===== config.mk =====
export PLATFORM = ihp-sg13g2
export DESIGN_NAME = echo_timer
export DESIGN_NICKNAME = d
export VERILOG_FILES = /design/src/rtl/echo_timer.sv
export SDC_FILE = /design/constraint.sdc
export NUM_CORES = 1
export LEC_CHECK = 0
export BUFFER_PORTS_ARGS = -buffer_cell sg13g2_buf_2
export CAP_MARGIN = 10
export CORE_MARGIN = 17
export CORE_UTILIZATION = 57
export DETAILED_ROUTE_END_ITERATION = 10
export PLACE_DENSITY = 0.9
export SLEW_MARGIN = 10
export SYNTH_ARGS = -nofsm -noshare
export SYNTH_HDL_FRONTEND = slang
export SYNTH_SLANG_ARGS = --single-unit

===== constraint.sdc =====
create_clock -name clk -period 1.8 [get_ports clk]
set_input_delay 0.36 -clock clk [delete_from_list [all_inputs] [get_ports clk]]
set_output_delay 0.36 -clock clk [all_outputs]
set_load 0.1 [all_outputs]

===== src/rtl/echo_timer.sv =====
// echo_timer: times an ultrasonic echo pulse after a trigger spike and reports
// its width in microseconds, or in centimetres when ECHO_TIMER_CM_EN is defined.
// Missing echoes and echoes longer than TIMEOUT_US report 16'hFFFF with timeout=1.
// Build option: define ECHO_TIMER_CM_EN to include the repeated-subtraction divider.
module echo_timer #(
  parameter int unsigned CLKS_PER_US = 6,
  parameter int unsigned TIMEOUT_US  = 30000,
  parameter int unsigned US_PER_CM   = 58
) (
  input  logic        clk,
  input  logic        rst,
  input  logic        trig,
  input  logic        echo,
  output logic [15:0] value,
  output logic        valid,
  output logic        timeout,
  output logic        busy
);

  localparam logic [15:0] PSC_LAST = 16'(CLKS_PER_US - 1);
  localparam logic [15:0] TMO_US   = 16'(TIMEOUT_US);

`ifdef ECHO_TIMER_CM_EN
  localparam logic [15:0] DIV_CM = 16'(US_PER_CM);
  typedef enum logic [2:0] {
    S_IDLE    = 3'd0,
    S_ARMED   = 3'd1,
    S_MEASURE = 3'd2,
    S_CONVERT = 3'd3,
    S_DONE    = 3'd4
  } state_e;
`else
  typedef enum logic [2:0] {
    S_IDLE    = 3'd0,
    S_ARMED   = 3'd1,
    S_MEASURE = 3'd2,
    S_DONE    = 3'd4
  } state_e;
`endif

  // Saturating 16-bit increment: counters stick at all-ones instead of wrapping.
  function automatic logic [15:0] sat_inc(input logic [15:0] x);
    if (x == 16'hFFFF) begin
      return 16'hFFFF;
    end else begin
      return x + 16'd1;
    end
  endfunction

  state_e      state_q;
  logic        sync1_q, sync2_q, sync3_q;
  logic        rise_q, fall_q;
  logic        trig_q;
  logic [15:0] psc_q, us_q;
  logic [15:0] psc_d, us_d;
  logic [15:0] value_q;
  logic        valid_q, timeout_q, busy_q;
  logic        trig_fall_s;
`ifdef ECHO_TIMER_CM_EN
  logic [15:0] rem_q, quo_q;
`endif

  // trig is already synchronous, so one register is enough to see its falling edge.
  assign trig_fall_s = trig_q & ~trig;

  // Echo synchronizer, registered rise/fall pulses, and trig history.
  always_ff @(posedge clk) begin
    if (rst) begin
      sync1_q <= 1'b0;
      sync2_q <= 1'b0;
      sync3_q <= 1'b0;
      rise_q  <= 1'b0;
      fall_q  <= 1'b0;
      trig_q  <= 1'b0;
    end else begin
      sync1_q <= echo;
      sync2_q <= sync1_q;
      sync3_q <= sync2_q;
      rise_q  <= sync2_q & ~sync3_q;
      fall_q  <= ~sync2_q & sync3_q;
      trig_q  <= trig;
    end
  end

  // Prescaler and microsecond counter advanced by one clock.
  always_comb begin
    if (psc_q >= PSC_LAST) begin
      psc_d = 16'd0;
      us_d  = sat_inc(us_q);
    end else begin
      psc_d = psc_q + 16'd1;
      us_d  = us_q;
    end
  end

  // Control FSM with registered result, strobe and status outputs.
  always_ff @(posedge clk) begin
    if (rst) begin
      state_q   <= S_IDLE;
      psc_q     <= 16'd0;
      us_q      <= 16'd0;
      value_q   <= 16'd0;
      valid_q   <= 1'b0;
      timeout_q <= 1'b0;
      busy_q    <= 1'b0;
`ifdef ECHO_TIMER_CM_EN
      rem_q     <= 16'd0;
      quo_q     <= 16'd0;
`endif
    end else begin
      valid_q <= 1'b0;
      case (state_q)
        S_IDLE: begin
          if (trig_fall_s) begin
            state_q <= S_ARMED;
            psc_q   <= 16'd0;
            us_q    <= 16'd0;
            busy_q  <= 1'b1;
          end
        end
        S_ARMED: begin
          if (rise_q) begin
            state_q <= S_MEASURE;
            psc_q   <= 16'd0;
            us_q    <= 16'd0;
          end else if (us_q >= TMO_US) begin
            state_q   <= S_DONE;
            value_q   <= 16'hFFFF;
            valid_q   <= 1'b1;
            timeout_q <= 1'b1;
          end else begin
            psc_q <= psc_d;
            us_q  <= us_d;
          end
        end
        S_MEASURE: begin
          // The fall is checked first so a fall coinciding with timeout still measures.
          if (fall_q) begin
`ifdef ECHO_TIMER_CM_EN
            state_q <= S_CONVERT;
            rem_q   <= us_d;
            quo_q   <= 16'd0;
`else
            state_q   <= S_DONE;
            value_q   <= us_d;
            valid_q   <= 1'b1;
            timeout_q <= 1'b0;
`endif
          end else if (us_q >= TMO_US) begin
            state_q   <= S_DONE;
            value_q   <= 16'hFFFF;
            valid_q   <= 1'b1;
            timeout_q <= 1'b1;
          end else begin
            psc_q <= psc_d;
            us_q  <= us_d;
          end
        end
`ifdef ECHO_TIMER_CM_EN
        S_CONVERT: begin
          if (rem_q >= DIV_CM) begin
            rem_q <= rem_q - DIV_CM;
            quo_q <= sat_inc(quo_q);
          end else begin
            state_q   <= S_DONE;
            value_q   <= quo_q;
            valid_q   <= 1'b1;
            timeout_q <= 1'b0;
          end
        end
`endif
        S_DONE: begin
          state_q <= S_IDLE;
          busy_q  <= 1'b0;
        end
        default: begin
          state_q <= S_IDLE;
          busy_q  <= 1'b0;
        end
      endcase
    end
  end

  assign value   = value_q;
  assign valid   = valid_q;
  assign timeout = timeout_q;
  assign busy    = busy_q;

endmodule


===== ihp-sg13g2_excerpts/config.mk =====
# Some lines of ihp-sg13g2/config.mk
# A value set with ?= is a default, which the design's own settings replace.
export DONT_USE_CELLS += \
sg13g2_lgcp_1 \
sg13g2_sighold \
sg13g2_slgcp_1 \
sg13g2_dfrbp_2
export IO_PLACER_V ?= Metal2
export IO_PLACER_H ?= Metal3
export MIN_ROUTING_LAYER    ?= Metal2
export MAX_ROUTING_LAYER    ?= Metal5

===== ihp-sg13g2_excerpts/tech.lef =====
# Some lines of ihp-sg13g2/lef/sg13g2_tech.lef
LAYER Metal1
  TYPE ROUTING ;
  DIRECTION HORIZONTAL ;
  PITCH 0.42 ;
  WIDTH 0.16 ;
END Metal1
LAYER Metal2
  TYPE ROUTING ;
  DIRECTION VERTICAL ;
  PITCH 0.48 ;
  WIDTH 0.20 ;
END Metal2
LAYER Metal3
  TYPE ROUTING ;
  DIRECTION HORIZONTAL ;
  PITCH 0.42 ;
  WIDTH 0.20 ;
END Metal3
LAYER Metal4
  TYPE ROUTING ;
  DIRECTION VERTICAL ;
  PITCH 0.48 ;
  WIDTH 0.20 ;
END Metal4
LAYER Metal5
  TYPE ROUTING ;
  DIRECTION HORIZONTAL ;
  PITCH 0.42 ;
  WIDTH 0.20 ;
END Metal5
# Some lines of ihp-sg13g2/lef/sg13g2_stdcell.lef
SITE CoreSite
  CLASS CORE ;
  SIZE 0.48 BY 3.78 ;
END CoreSite

===== ihp-sg13g2_excerpts/setRC.tcl =====
# Some lines of ihp-sg13g2/setRC.tcl
# kohm/um and pF/um, for estimates until the routed wires are extracted.
set_layer_rc -layer Metal2 -resistance 2.53519E-03 -capacitance 1.69121E-04
set_layer_rc -layer Metal3 -resistance 1.54329E-03 -capacitance 1.82832E-04
set_layer_rc -layer Metal4 -resistance 6.31424E-04 -capacitance 1.66454E-04
set_layer_rc -layer Metal5 -resistance 6.84051E-04 -capacitance 8.57431E-05
set_wire_rc -signal -resistance 2.07259E-03 -capacitance 1.73072E-04
set_wire_rc -clock -resistance 2.48603E-03 -capacitance 1.44812E-04

===== ihp-sg13g2_excerpts/cells.lib =====
/* An excerpt, not the whole library; the values are those that the flow read. It holds, for a
   selection of cell families, the type with the most total area after synthesis (run 1). It also
   covers part of the worst setup path after synthesis (run 1). Some of that path's arcs have their
   delay table, with only the index points near the path's slews and loads. Of an arc's conditions,
   only those that set its delay on the path are kept. The other tables are samples, cut to their
   first index points. Other cells, attributes and tables are omitted. */
/* ihp-sg13g2/lib/sg13g2_stdcell_typ_1p20V_25C.lib */
library (sg13g2_stdcell_typ_1p20V_25C) {
  delay_model : table_lookup;
  capacitive_load_unit (1,pf);
  leakage_power_unit : "1pW";
  time_unit : "1ns";
  voltage_unit : "1V";
  nom_temperature : 25;
  nom_voltage : 1.2;
  operating_conditions (sg13g2_stdcell_typ_1p20V_25C) {
    process : 1;
    temperature : 25;
    voltage : 1.2;
  }
  lu_table_template (TIMING_DELAY_7x7ds1) {
    variable_1 : input_net_transition;
    variable_2 : total_output_net_capacitance;
  }
  power_lut_template (passive_POWER_7x1ds1) {
    variable_1 : input_transition_time;
  }
  cell (sg13g2_a221oi_1) {
    area : 14.5152;
    cell_leakage_power : 157.856;
    pin (Y) {
      direction : "output";
      function : "!((A1*A2)+(B1*B2)+C1)";
      max_capacitance : 0.3;
    }
    pin (A1) {
      direction : "input";
      capacitance : 0.00296655;
    }
    pin (A2) {
      direction : "input";
      capacitance : 0.00300247;
    }
    pin (B1) {
      direction : "input";
      capacitance : 0.00292453;
    }
    pin (B2) {
      direction : "input";
      capacitance : 0.00302059;
    }
    pin (C1) {
      direction : "input";
      capacitance : 0.0028559;
    }
  }
  cell (sg13g2_and2_1) {
    area : 9.072;
    cell_leakage_power : 137.61;
    pin (X) {
      direction : "output";
      function : "(A*B)";
      max_capacitance : 0.3;
    }
    pin (A) {
      direction : "input";
      capacitance : 0.00254256;
    }
    pin (B) {
      direction : "input";
      capacitance : 0.00253612;
    }
  }
  cell (sg13g2_buf_1) {
    area : 7.2576;
    pin (X) {
      direction : "output";
      function : "A";
      max_capacitance : 0.3;
      timing () {
        related_pin : "A";
        timing_sense : positive_unate;
        timing_type : combinational;
        cell_fall (TIMING_DELAY_7x7ds1) {
          index_1 ("0.0186, 0.0966");
          index_2 ("0.0234, 0.039");
          values ( \
            "0.107891, 0.142774", \
            "0.142136, 0.177085" \
          );
        }
      }
    }
    pin (A) {
      direction : "input";
      capacitance : 0.00226339;
    }
  }
  cell (sg13g2_buf_2) {
    area : 9.072;
    pin (X) {
      direction : "output";
      function : "A";
      max_capacitance : 0.6;
      timing () {
        related_pin : "A";
        timing_sense : positive_unate;
        timing_type : combinational;
        cell_fall (TIMING_DELAY_7x7ds1) {
          index_1 ("0.0186, 0.0966");
          index_2 ("0.001, 0.0468, 0.078");
          values ( \
            "0.0610477, 0.122568, 0.157706", \
            "0.0973287, 0.160149, 0.195372" \
          );
        }
      }
    }
    pin (A) {
      direction : "input";
      capacitance : 0.00261926;
    }
  }
  cell (sg13g2_buf_4) {
    area : 14.5152;
    pin (X) {
      direction : "output";
      function : "A";
      max_capacitance : 1.2;
      timing () {
        related_pin : "A";
        timing_sense : positive_unate;
        timing_type : combinational;
        cell_rise (TIMING_DELAY_7x7ds1) {
          index_1 ("0.0186, 0.0966");
          index_2 ("0.001, 0.0936");
          values ( \
            "0.0708627, 0.146472", \
            "0.112562, 0.189354" \
          );
        }
      }
    }
    pin (A) {
      direction : "input";
      capacitance : 0.00370215;
    }
  }
  cell (sg13g2_dfrbpq_1) {
    area : 48.9888;
    cell_leakage_power : 510.516;
    pin (Q) {
      direction : "output";
      function : "IQ";
      max_capacitance : 0.3;
    }
    pin (CLK) {
      direction : "input";
      capacitance : 0.00276968;
      internal_power () {
        rise_power (passive_POWER_7x1ds1) {
          index_1 ("0.0186, 0.0966");
          values ( \
            "0.0110468, 0.0106605" \
          );
        }
      }
    }
    pin (D) {
      direction : "input";
      capacitance : 0.00141962;
    }
    pin (RESET_B) {
      direction : "input";
      capacitance : 0.00508666;
    }
    ff (IQ,IQN) {
      clear : "RESET_B'";
      clocked_on : "CLK";
      next_state : "D";
    }
  }
  cell (sg13g2_inv_1) {
    area : 5.4432;
    cell_leakage_power : 63.0032;
    pin (Y) {
      direction : "output";
      function : "!(A)";
      max_capacitance : 0.3;
      timing () {
        related_pin : "A";
        timing_sense : negative_unate;
        timing_type : combinational;
        cell_rise (TIMING_DELAY_7x7ds1) {
          index_1 ("0.0186, 0.0966");
          index_2 ("0.001, 0.0234");
          values ( \
            "0.0205647, 0.0848969", \
            "0.0398334, 0.127379" \
          );
        }
      }
    }
    pin (A) {
      direction : "input";
      capacitance : 0.00286745;
    }
  }
  cell (sg13g2_nand2_1) {
    area : 7.2576;
    pin (Y) {
      direction : "output";
      function : "!(A*B)";
      max_capacitance : 0.3;
      timing () {
        related_pin : "B";
        timing_sense : negative_unate;
        timing_type : combinational;
        cell_fall (TIMING_DELAY_7x7ds1) {
          index_1 ("0.0186, 0.0966, 0.174");
          index_2 ("0.001, 0.0234, 0.039");
          values ( \
            "0.0350609, 0.128175, 0.191859", \
            "0.0596944, 0.16506, 0.229528", \
            "0.0739712, 0.196359, 0.264002" \
          );
        }
      }
    }
    pin (A) {
      direction : "input";
      capacitance : 0.00288593;
    }
    pin (B) {
      direction : "input";
      capacitance : 0.00297812;
    }
  }
  cell (sg13g2_o21ai_1) {
    area : 9.072;
    cell_leakage_power : 126.64;
    pin (Y) {
      direction : "output";
      function : "!((A1+A2)*B1)";
      max_capacitance : 0.3;
      timing () {
        related_pin : "A2";
        timing_sense : negative_unate;
        timing_type : combinational;
        cell_rise (TIMING_DELAY_7x7ds1) {
          index_1 ("0.0186, 0.0966, 0.174");
          index_2 ("0.001, 0.0234");
          values ( \
            "0.0584838, 0.216364", \
            "0.0878974, 0.251992", \
            "0.108542, 0.286795" \
          );
        }
      }
      timing () {
        related_pin : "B1";
        timing_sense : negative_unate;
        timing_type : combinational;
        when : "(!A1 * A2)";
        cell_rise (TIMING_DELAY_7x7ds1) {
          index_1 ("0.0186, 0.0966");
          index_2 ("0.001, 0.0234");
          values ( \
            "0.0262113, 0.103863", \
            "0.049992, 0.147256" \
          );
        }
      }
    }
    pin (A1) {
      direction : "input";
      capacitance : 0.00337155;
    }
    pin (A2) {
      direction : "input";
      capacitance : 0.0033406;
    }
    pin (B1) {
      direction : "input";
      capacitance : 0.00320963;
    }
  }
}

After elaboration in Yosys (flattened, before gate mapping)
Cells that the tools add are included.
Word-level totals
  logic and storage cells: 68
  input port bits: 4
  bits in registers: 60
  output and inout port bits: 19
Operators by class
  bitwise operators: 7
  order comparisons: 2
  reductions and logical operators: 7
  mux-type cells: 31
  equal/unequal tests: 6
  add/subtract/negate cells: 2
Operators with widths (count)
  $mux 16: 13
  $pmux 16 s3: 2
  $add 16x1->16 const B: 2
  $pmux 16 s2: 1
  $eq 16x16->1 const B: 1
  $ge 16x15->1 const B: 1
  $ge 16x3->1 const B: 1
  $mux 3: 4
  $pmux 3 s3: 1
  $mux 1: 7
  $ne 2x2->1 const B: 3
  $pmux 1 s2: 3
  $not 1->1: 4
  $reduce_and 2->1: 2
  $and 1x1->1: 3
  $eq 3x1->1 const B: 1
  $eq 3x2->1 const B: 1
  $logic_not 3->1: 1
  $reduce_and 3->1: 1
  $reduce_bool 3->1: 1
  $reduce_bool 2->1: 1
  $reduce_or 2->1: 1

Depth between registers and ports, before layout
Gate-level depths: netlist (run 1).
  depth in word-level cells: 6
  mapped depth: 9

Worst setup path after synthesis (run 1)
No wires, ideal clock.
  path type: input port to flip-flop
  start point: input port rst
  end point: register us_q[1]
  arrival time: 1140 ps
  library setup time: 128 ps
  path buffers: 4
  setup slack: 532 ps
  cell stages on the path: 9
  required time: 1672 ps
  path through: buf_1 > inv_1 > nand2b_1 > buf_2 > o21ai_1 > buf_4 > buf_4 > nand2_1 > o21ai_1
RTL lines
  from (decl): line 11  | input logic rst,
  to (signal assigned): line 133  | us_q <= us_d;
  to (signal assigned): line 156  | us_q <= us_d;
  to (decl): line 54  | logic [15:0] psc_q, us_q;

Final worst setup path (run 1)
  start point: register state_q[1]
  end point: register psc_q[4]
On the way
  longest elaborated chain between the ends: 3
RTL lines
  from (decl): line 50  | state_e state_q;
  from (signal assigned): line 99  | state_q <= S_IDLE;
  from (signal assigned): line 115  | state_q <= S_ARMED;
  from (signal assigned): line 123  | state_q <= S_MEASURE;
  $eq 3x2->1, or another cell as far along: line 112  | case (state_q)
  $ne 2x2->1 (no line) / $reduce_bool 3->1 (equally long branches)
  $reduce_and 3->1 (no line)
  to (signal assigned): line 132  | psc_q <= psc_d;
  to (signal assigned): line 155  | psc_q <= psc_d;
  to (decl): line 54
Several ways; a longest one is shown, not always the timed one.
A chain may end at the register's enable or synchronous reset.

The excerpt's cells in the synthesized netlist (run 1)
Cells by type
  dfrbpq_1: count 60, total area 2939.3 um^2
  a221oi_1: count 17, total area 246.8 um^2
  and2_1: count 21, total area 190.5 um^2
  o21ai_1: count 19, total area 172.4 um^2
  inv_1: count 29, total area 157.9 um^2
  nand2_1: count 16, total area 116.1 um^2
  buf_4: count 4, total area 58.1 um^2
  buf_2: count 6, total area 54.4 um^2
  buf_1: count 5, total area 36.3 um^2
  other types (25): count 135, total area 1398.8 um^2
  total: count 312, total area 5370.5 um^2

Cell delays on the worst setup path before layout (run 1)
No wires, ideal clock.
Launch
  path type: input port to flip-flop
  input arrival: 0.3600 ns
Arcs
  buf_1: arc A to X, edge in and out fall to fall, input transition 0.0000 ns, fanout 9, output load 0.0250 pF, cell delay 0.1033 ns, output arrival 0.4633 ns
  inv_1: arc A to Y, edge in and out fall to rise, input transition 0.0844 ns, fanout 5, output load 0.0149 pF, cell delay 0.0888 ns, output arrival 0.5520 ns
  nand2b_1: arc B to Y, edge in and out rise to fall, input transition 0.0775 ns, fanout 1, output load 0.0026 pF, cell delay 0.0628 ns, output arrival 0.6148 ns
  buf_2: arc A to X, edge in and out fall to fall, input transition 0.0362 ns, fanout 9, output load 0.0280 pF, cell delay 0.1056 ns, output arrival 0.7204 ns
  o21ai_1: arc A2 to Y, edge in and out fall to rise, input transition 0.0551 ns, fanout 1, output load 0.0039 pF, cell delay 0.0928 ns, output arrival 0.8132 ns
  buf_4: arc A to X, edge in and out rise to rise, input transition 0.0853 ns, fanout 9, output load 0.0277 pF, cell delay 0.1286 ns, output arrival 0.9419 ns
  buf_4: arc A to X, edge in and out rise to rise, input transition 0.0468 ns, fanout 10, output load 0.0291 pF, cell delay 0.1090 ns, output arrival 1.0509 ns
  nand2_1: arc B to Y, edge in and out rise to fall, input transition 0.0468 ns, fanout 1, output load 0.0031 pF, cell delay 0.0532 ns, output arrival 1.1041 ns
  o21ai_1: arc B1 to Y, edge in and out fall to rise, input transition 0.0441 ns, fanout 1, output load 0.0014 pF, cell delay 0.0355 ns, output arrival 1.1396 ns
End of the path
  arrival time: 1.1396 ns
  required time: 1.6721 ns
  setup slack: 0.5325 ns

==> flow_summary_export.csv, run 1 <==
group,metric,value,unit
finish,num_antenna_cells,0,
worst_hold_path,worstHoldPathCells,2,
clock_network,numCtsBuffers,17,
grt,grt_pass1_wl,14.9,mm
critical_path,reg2regPathDepth,7,
finish,final_cell_mix,"60 x dfrbpq_1, 60 x tiehi, 33 x inv_1",
sta,drv_fanout,1,
sta,worst_pin_slew,307,ps
sta,relSlewSlack,0.878,
synth,yosys.area.top_type_share,0.547,
finish,final_core_util,0.707,
run_status,status,"complete, but fails checks",
floorplanning,ioPinCount,23,
placed_design,hpwl,6.91,mm
run,max-cap-violations,0,
floorplanning,die_area,17200,um^2
critical_path,arrival,1760,ps
power_and_ir_drop,totalPowerFinal,2.94,mW
synth,syn_area,5370,um^2
run_status,violations,"fanout limit",
sta,finalHoldViolCount,0,
synth,ys_types,34,
synth,synth-seq-cells,60,
floorplanning,num_rows,25,
clock_network,clock_latency,330,ps
detailed_routing,vias,2531,
clock_network,cts_tree,"done",
synth,syn_avg_cell_area,17.2,um^2
clock_network,htree_levels,4,
grt,grt_pass1_vias,2489,
detailed_routing,routed_wl,9.08,mm
detailed_routing,initialDrtViolationCount,192,
floorplanning,die_h,131,um
critical_path,reg2reg_from,"state_q[1]",
finish,syn_to_final_growth,20.0,%
power_and_ir_drop,seq_power_share,0.619,
sta,slew_viol_final,0,
power_and_ir_drop,power_leakage,203,nW
critical_path,endpoint_kind,"flop",
worst_hold_path,hold_end,"sync2_q",
grt,grt_antenna_before_repair,0,
sta,finalSetupViolations,0,
sta,period_minus_slack,1540,ps
finish,post-route-cell-area,6450,um^2
detailed_routing,drtAntennaViolNets,0,
sta,period_share,0.858,
finish,finalNetCount,426,
detailed_routing,drt_pass1_iterations,4,
clock_network,ctsRootBufferMaster,"buf_4",
clock_network,clock_path_buffers,2,
critical_path,cp_data_required_time,2020,ps
finish,drive_gt1_frac,0.113,
grt,grt_max_degree,17,
critical_path,setup.worst_path.start_class,"flop",
placed_design,dp_slack,181,ps
synth,synthTopCellsByArea,"dfrbpq_1 55%, a221oi_1 4.6%, and2_1 3.5%, a21oi_1 3.4%, o21ai_1 3.2%",
critical_path,cp_max_fo,8,
sta,fin_setup_tns,0,ps
finish,n_fill_cell,409,
synth,synth_seq_area_share,0.547,
worst_hold_path,hp-class,"in -> reg",
synth,synth_warnings,1,
detailed_routing,avgRoutedWirePerCell,21.4,um
floorplanning,taps,0,
clock_network,post_cts_resized,0,
floorplanning,start_util,0.589,
sta,rsz0062_at_grt,"false",
power_and_ir_drop,p_int,2.51,mW
synth,synthCells,312,
detailed_routing,drc,0,
power_and_ir_drop,power_density,456,nW/um^2
placed_design,place.gp.congestion,0.501,
floorplanning,fp.dieW,131,um
worst_hold_path,hp-start,"rst",
power_and_ir_drop,p_sw_frac,0.146,
power_and_ir_drop,clkPwrFrac,0.353,
placed_design,placed_area,5990,um^2
floorplanning,core,9120,um^2
critical_path,path_class,"reg -> reg",
sta,skew,3.98,ps
placed_design,place.port_buffers,22,
clock_network,clkSinkCount,60,
sta,setup_slack,255,ps
sta,fmax,0.647,GHz
power_and_ir_drop,switchingPower,0.428,mW
detailed_routing,vias_per_cell,5.97,
power_and_ir_drop,pwr-share-comb,0.028,
grt,grt_usage,0.0778,
critical_path,r2r_end,"psc_q[4]",
power_and_ir_drop,ir_worst_vdd,5.00,mV
critical_path,reg2reg_slack,260,ps
synth,synth_top_area_cell,"dfrbpq_1",
grt,grt_overflow_total,0,
clock_network,clk_pin_slew,30,ps
[worst max-delay path by stage]
| stage | from | cells after the start | end | slack [ps] |
|---|---|---|---|---|
| floorplan | rst | 9 | us_q[1] | 530 |
| detailed placement | us_q[13] | 6 | value[7] | 180 |
| CTS | us_q[13] | 6 | value[7] | 160 |
| global placement | us_q[14] | 6 | value[7] | 230 |
| global route | psc_q[4] | 6 | value[4] | 110 |
| finish | state_q[1] | 7 | psc_q[4] | 260 |
[worst max-delay path, stage by stage (launching register included)]
cell,delay [ps]
dfrbpq_1,240
nor2b_2,190
a22oi_1,110
nand2b_1,200
o21ai_1,220
buf_1,190
buf_1,170
and2_1,110
[synthesized netlist by cell type]
cell and n:
buf_4 4, and4_1 1, buf_2 6, nor3_1 10, or2_1 4, nor2b_1 13
nor2b_2 1, o21ai_1 19, and2_1 21, xnor2_1 9, a21oi_1 20, a21oi_2 2
and3_1 2, nand2b_1 3, a22oi_1 4, or4_1 3, nor4_1 7, nand2_2 1
nor2_2 2, nand3_1 12, buf_1 5, nand2_1 16, inv_1 29, a21o_1 5
nand2b_2 1, nor2_1 17, mux2_1 1, xor2_1 3, tiehi 1, dfrbpq_1 60
a221oi_1 17, nand4_1 9, or3_1 3, nor4_2 1
[cell families after synthesis]
logic type,count (synthesis),synth area share
and+or+nand+nor,127,0.221
muxes,1,0.00338
xor gates and xnor gates,12,0.0324
other,1,0.00135
buffers and inverters,44,0.0571
DFF,60,0.547
AOI/OAI and AO/OA,67,0.137
[stage by stage]
step / cells / hold slack, ps
final: 424 / 186
after global routing: 424 / 154
after CTS: 419 / 176
after detailed placement: 398 / 250
after global placement: 398 / 246
after floorplan: 371 / 235
[routing by layer]
metal,vias up,global-route usage,wire length (um)
Metal1,1304,-,-
Metal2,1125,0.209,4930
Metal3,102,0.112,3620
Metal4,0,0.00357,530
Metal5,-,0,0
[power groups by stage]
stage | sequential (mW) | combinational [mW] | clock (mW)
final | 1.82 | 0.0811 | 1.04
after global routing | 1.82 | 0.0907 | 1.12
after floorplan | 1.85 | 0.0530 | 0
after global placement | 1.84 | 0.0753 | 0
after detailed placement | 1.84 | 0.0777 | 0
after CTS | 1.82 | 0.0779 | 1.06
[sequential cells by signal, summed over array words and instances (netlist names)]
register	cells
fall_q	1
us_q	16
timeout	1
sync2_q	1
psc_q	16
valid	1
state_q	3
sync3_q	1
trig_q	1
rise_q	1
sync1_q	1
busy	1
value	16
[layout make-up]
cell class | count | area (um^2) | area share
Sequential cell | 60 | 2940 | 0.456
Multi-Input combinational cell | 207 | 2120 | 0.328
Tie cell | 60 | 435 | 0.0675
Clock buffer | 17 | 392 | 0.0608
Timing Repair Buffer | 47 | 383 | 0.0594
Inverter | 29 | 158 | 0.0245
Clock inverter | 4 | 21.8 | 0.00338
[repair_timing]
item / CTS / global route
setup buffers: 0 / 5
hold buffers: 0 / 0
setup endpoints to repair: 0 / 2
No activity file was read; power rests on OpenSTA's default activity.
==> inputs of run 2 (changes only) <==
SETUP_SLACK_MARGIN = 0.5   (was unset)
==> run 2 against run 1 <==
  * The run still ends with fanout limit unresolved
  * Critical path type unchanged
  * Final cell count increased by 20%
  * Design area increased by 14%
  * Largest cell class unchanged
  * First-iteration DRC count increased by 64%
  * Highest routed layer is now Metal5
==> flow_summary_export.csv, run 2 (synthesis results as in run 1) <==
group,metric,value,unit
run_status,status,"complete, but fails checks",
run_status,violations,"fanout limit",
sta,finalHoldViolCount,0,
grt,grt_pass1_wl,16.2,mm
power_and_ir_drop,power_leakage,170,nW
run,max-cap-violations,0,
detailed_routing,initialDrtViolationCount,315,
critical_path,endpoint_kind,"flop",
grt,grt_antenna_before_repair,0,
critical_path,cp-startpoint,"us_q[13]",
floorplanning,core,9120,um^2
critical_path,slowest_stage,"dfrbpq_2",
clock_network,ctsRootBufferMaster,"buf_4",
detailed_routing,vias,3216,
sta,finalSetupViolations,0,
detailed_routing,drc,0,
finish,final_cell_mix,"86 x buf_1, 60 x tiehi, 44 x dfrbpq_1",
finish,finalNetCount,511,
sta,drv_fanout,1,
sta,rsz0062_at_grt,"true",
clock_network,htree_levels,4,
floorplanning,die_h,131,um
critical_path,cp_max_fo,6,
grt,grt_overflow_total,0,
critical_path,cp_data_required_time,2000,ps
finish,drive_gt1_frac,0.224,
detailed_routing,vias_per_cell,6.32,
floorplanning,ioPinCount,23,
finish,final_common_cell,"buf_1",
placed_design,dp_cells,398,
clock_network,numCtsBuffers,17,
grt,grt_usage,0.0850,
floorplanning,start_util,0.589,
sta,fin_setup_tns,0,ps
finish,multi_input_area,2260,um^2
clock_network,clkSinkCount,60,
critical_path,crit_chain,"and2_2, buf_1, a21o_1, a221oi_1, o21ai_1, buf_2, buf_4, a21oi_1, o21ai_1",
floorplanning,die_area,17200,um^2
floorplanning,fp.dieW,131,um
finish,final_core_util,0.810,
critical_path,arrival,1660,ps
sta,relSlewSlack,0.909,
power_and_ir_drop,power_density,406,nW/um^2
sta,fmax,0.684,GHz
finish,seqCellArea,2970,um^2
finish,syn_to_final_growth,37.4,%
power_and_ir_drop,ir_worst_vdd,3.96,mV
critical_path,reg2reg_from,"us_q[13]",
sta,worst_pin_slew,228,ps
clock_network,cts_hold_buf,0,
critical_path,cp_common_cell,"o21ai_1",
detailed_routing,drt_pass1_iterations,4,
grt,grt_max_degree,17,
floorplanning,taps,0,
placed_design,dp_slack,181,ps
sta,setup_slack,339,ps
floorplanning,num_rows,25,
clock_network,clock_latency,340,ps
finish,fin_cells,509,
finish,n_fill_cell,299,
sta,skew,6.69,ps
critical_path,reg2regPathDepth,9,
sta,slew_viol_final,0,
sta,period_share,0.812,
clock_network,cts_tree,"done",
worst_hold_path,hp-start,"rst",
detailed_routing,drtAntennaViolNets,0,
placed_design,hpwl,6.91,mm
critical_path,setup.worst_path.start_class,"flop",
placed_design,place.port_buffers,22,
grt,grt_pass1_vias,2613,
detailed_routing,avgRoutedWirePerCell,25.8,um
clock_network,clock_path_buffers,2,
critical_path,slowest_delay,210,ps
worst_hold_path,worstHoldPathCells,2,
critical_path,path_class,"reg -> reg",
placed_design,place.gp.congestion,0.501,
worst_hold_path,hp-class,"in -> reg",
detailed_routing,routed_wl,13.1,mm
sta,period_minus_slack,1460,ps
clock_network,clk_pin_slew,40,ps
finish,num_antenna_cells,0,
==> run 2: final cells by class <==
type | instances | share of cell area
flip-flops and latches | 60 | 0.402
multi-input cells | 207 | 0.306
repair buffers | 132 | 0.155
tie cells | 60 | 0.0590
clock buffers | 17 | 0.0531
inverters | 29 | 0.0214
clock inverters | 4 | 0.00295
==> run 2: through the flow <==
| step | area [um^2] | total power [mW] | hold WS (ps) |
|---|---|---|---|
| 2_1_floorplan | 5800 | 1.90 | 235 |
| 3_3_place_gp | 5990 | 1.91 | 246 |
| 3_5_place_dp | 5990 | 1.92 | 250 |
| 4_1_cts | 6790 | 2.97 | 176 |
| 5_1_grt | 7380 | 3.08 | 152 |
| 6_report | 7380 | 3.00 | 183 |
==> run 2: critical path: cells and delay by family (launching register included) <==
| family | cells | cell delay [ps] |
|---|---|---|
| compound gates | 5 | 590 |
| buf+inv | 3 | 380 |
| simple gates | 1 | 140 |
| flops | 1 | 210 |
==> run 2: power by group <==
part / internal, mW / switching (mW)
clock network: 0.676 / 0.395
logic: 0.0340 / 0.0703
registers: 1.82 / 0.00510
total: 2.53 / 0.471
==> run 2: metal layers <==
layer	GRT usage	vias up	wire length [um]
Metal5	0	-	61
Metal4	0.00549	13	2080
Metal3	0.118	321	4460
Metal2	0.233	1405	6540
Metal1	-	1477	-
==> run 2: what timing repair did <==
item                                   4_1_cts  5_1_grt
gates resized for setup                     29       45
endpoints found under the hold margin        0        0
pin swaps                                   19       39
setup endpoints to repair                   47       42
setup buffers                               36       54
==> run 2: path summary, 6_finish.rpt <==
| check | endpoint | slack (ps) |
|---|---|---|
| hold / removal | sync2_q | 180 |
| setup / recovery | us_q[5] | 340 |
| hold reg to reg | rise_q | 250 |
| setup reg to reg | us_q[5] | 340 |
==> inputs of run 3 (changes only) <==
CORE_UTILIZATION = 53   (was 57)
PLACE_DENSITY = 0.88   (was 0.9)
clock period = 1.21 ns   (was 1.8 ns; I/O delays follow)
==> run 3 against run 2 <==
  * The flow finishes with violations (fanout limit, setup timing)
  * Worst hold slack worse by 130 ps
  * Utilization grew 7.0 points
  * Clock power up 66%
  * Fmax down 1.9%
  * Sequential share of layout area decreased by 5.6 points
  * Final cell count rose by 9.0%
  * Non-clock buffer count is 35 higher
  * Count of clock-buffer cells in the layout up 11
  * Largest power group unchanged
==> flow_summary_export.csv, run 3 (synthesis results as in run 1) <==
group,metric,value,unit
detailed_routing,avgRoutedWirePerCell,31.5,um
sta,relSlewSlack,0.892,
detailed_routing,vias_per_cell,6.70,
power_and_ir_drop,clkPwrFrac,0.377,
run_status,status,"complete, but fails checks",
critical_path,setup.worst_path.start_class,"flop",
finish,num_antenna_cells,0,
placed_design,hpwl,7.42,mm
clock_network,numCtsBuffers,17,
critical_path,cp_data_required_time,1420,ps
clock_network,clkSinkCount,60,
clock_network,cts_hold_buf,0,
critical_path,arrival,1700,ps
clock_network,cts_tree,"done",
critical_path,cp_max_fo,8,
clock_network,clock_path_buffers,2,
floorplanning,num_rows,26,
floorplanning,start_util,0.545,
finish,final_core_util,0.880,
grt,grt_pass1_vias,2995,
power_and_ir_drop,totalPowerFinal,4.71,mW
floorplanning,taps,0,
sta,finalHoldViolCount,0,
detailed_routing,drc,0,
power_and_ir_drop,power_density,543,nW/um^2
power_and_ir_drop,switchingPower,0.809,mW
grt,grt_max_degree,17,
critical_path,path_class,"reg -> reg",
power_and_ir_drop,power_leakage,181,nW
detailed_routing,initialDrtViolationCount,556,
grt,grt_usage,0.102,
placed_design,place.gp.congestion,0.476,
worst_hold_path,hp-class,"in -> reg",
floorplanning,die_h,135,um
finish,n_fill_cell,225,
finish,seqCellArea,3000,um^2
finish,multi_input_area,2360,um^2
clock_network,ctsRootBufferMaster,"buf_4",
finish,final_cell_mix,"115 x buf_1, 60 x tiehi, 35 x dfrbpq_2",
sta,rsz0062_at_grt,"true",
placed_design,dp_cells,453,
run_status,violations,"fanout limit, setup timing",
floorplanning,fp.dieW,135,um
critical_path,endpoint_kind,"flop",
finish,drive_gt1_frac,0.301,
clock_network,htree_levels,4,
power_and_ir_drop,p_int,3.90,mW
finish,fin_cells,555,
detailed_routing,routed_wl,17.5,mm
power_and_ir_drop,ir_worst_vdd,11.0,mV
sta,skew,12.0,ps
detailed_routing,drt_pass1_iterations,4,
power_and_ir_drop,p_sw_frac,0.172,
finish,finalNetCount,546,
sta,period_share,1.23,
placed_design,dp_slack,-100,ps
sta,period_minus_slack,1490,ps
grt,grt_antenna_before_repair,0,
sta,drv_fanout,1,
sta,finalSetupViolations,50,
finish,final_common_cell,"buf_1",
placed_design,place.port_buffers,22,
power_and_ir_drop,seq_power_share,0.576,
power_and_ir_drop,pwr-share-comb,0.046,
clock_network,clock_latency,350,ps
sta,fmax,0.671,GHz
sta,setup_slack,-279,ps
grt,grt_pass1_wl,20.0,mm
floorplanning,die_area,18100,um^2
sta,hold_ws,51.9,ps
floorplanning,ioPinCount,23,
detailed_routing,vias,3719,
sta,slew_viol_final,0,
sta,worst_pin_slew,271,ps
floorplanning,core,9860,um^2
grt,grt_overflow_total,0,
clock_network,clk_pin_slew,30,ps
detailed_routing,drtAntennaViolNets,0,
run,max-cap-violations,0,
finish,syn_to_final_growth,61.5,%
-- run 3: cell types whose count changed in the layout (fill, tap and decap cells not counted), sizes merged --
cell  change
buf      +46
-- run 3: cell type report --
type,count,share of cell area
clock inverter,4,0.00251
multi-input combinational,207,0.272
timing repair buffer,167,0.256
tie,60,0.0502
inverter,29,0.0182
clock buffer,28,0.0544
sequential,60,0.346
-- run 3: critical path, cell delays in order (launching register included) --
cell and delay, ps:
dfrbpq_2 200, and2_2 110, or4_1 210, a221oi_1 250, o21ai_1 170, buf_4 130, buf_1 100, a21oi_1 110
o21ai_1 80
-- run 3: path summary, 6_finish.rpt --
kind	slack [ps]	startpoint	end	depth (start not counted)
setup / recovery	-280	us_q[4]	us_q[8]	8
hold / removal	50	echo	sync1_q	2
setup reg to reg	-280	us_q[4]	us_q[8]	8
hold reg to reg	260	sync3_q	rise_q	1
-- run 3: through the flow --
step | area [um^2] | setup TNS [ps]
3_5_place_dp | 6520 | -1610
3_3_place_gp | 6520 | -363
6_report | 8670 | -8980
2_1_floorplan | 5930 | -30.3
5_1_grt | 8670 | -11420
4_1_cts | 8090 | -1240
-- run 3: power groups by stage --
stage               Combinational (mW)  Sequential, mW  Clock (mW)
global placement                 0.129            2.73           0
CTS                              0.168            2.71        1.73
finish                           0.218            2.71        1.78
detailed placement               0.132            2.73           0
floorplan                       0.0885            2.75           0
global route                     0.232            2.71        1.90
-- run 3: per-layer routing --
metal	vias up	GRT usage	wire (um)
Metal1	1551	-	-
Metal2	1716	0.276	7930
Metal3	434	0.138	6160
Metal4	18	0.0114	3340
Metal5	-	0	69
-- run 3: repair_timing --
item,CTS,global route
hold endpoints to repair,0,0
gates resized for setup,112,44
pin swaps,32,28
setup endpoints to repair,73,73
setup buffers,26,44
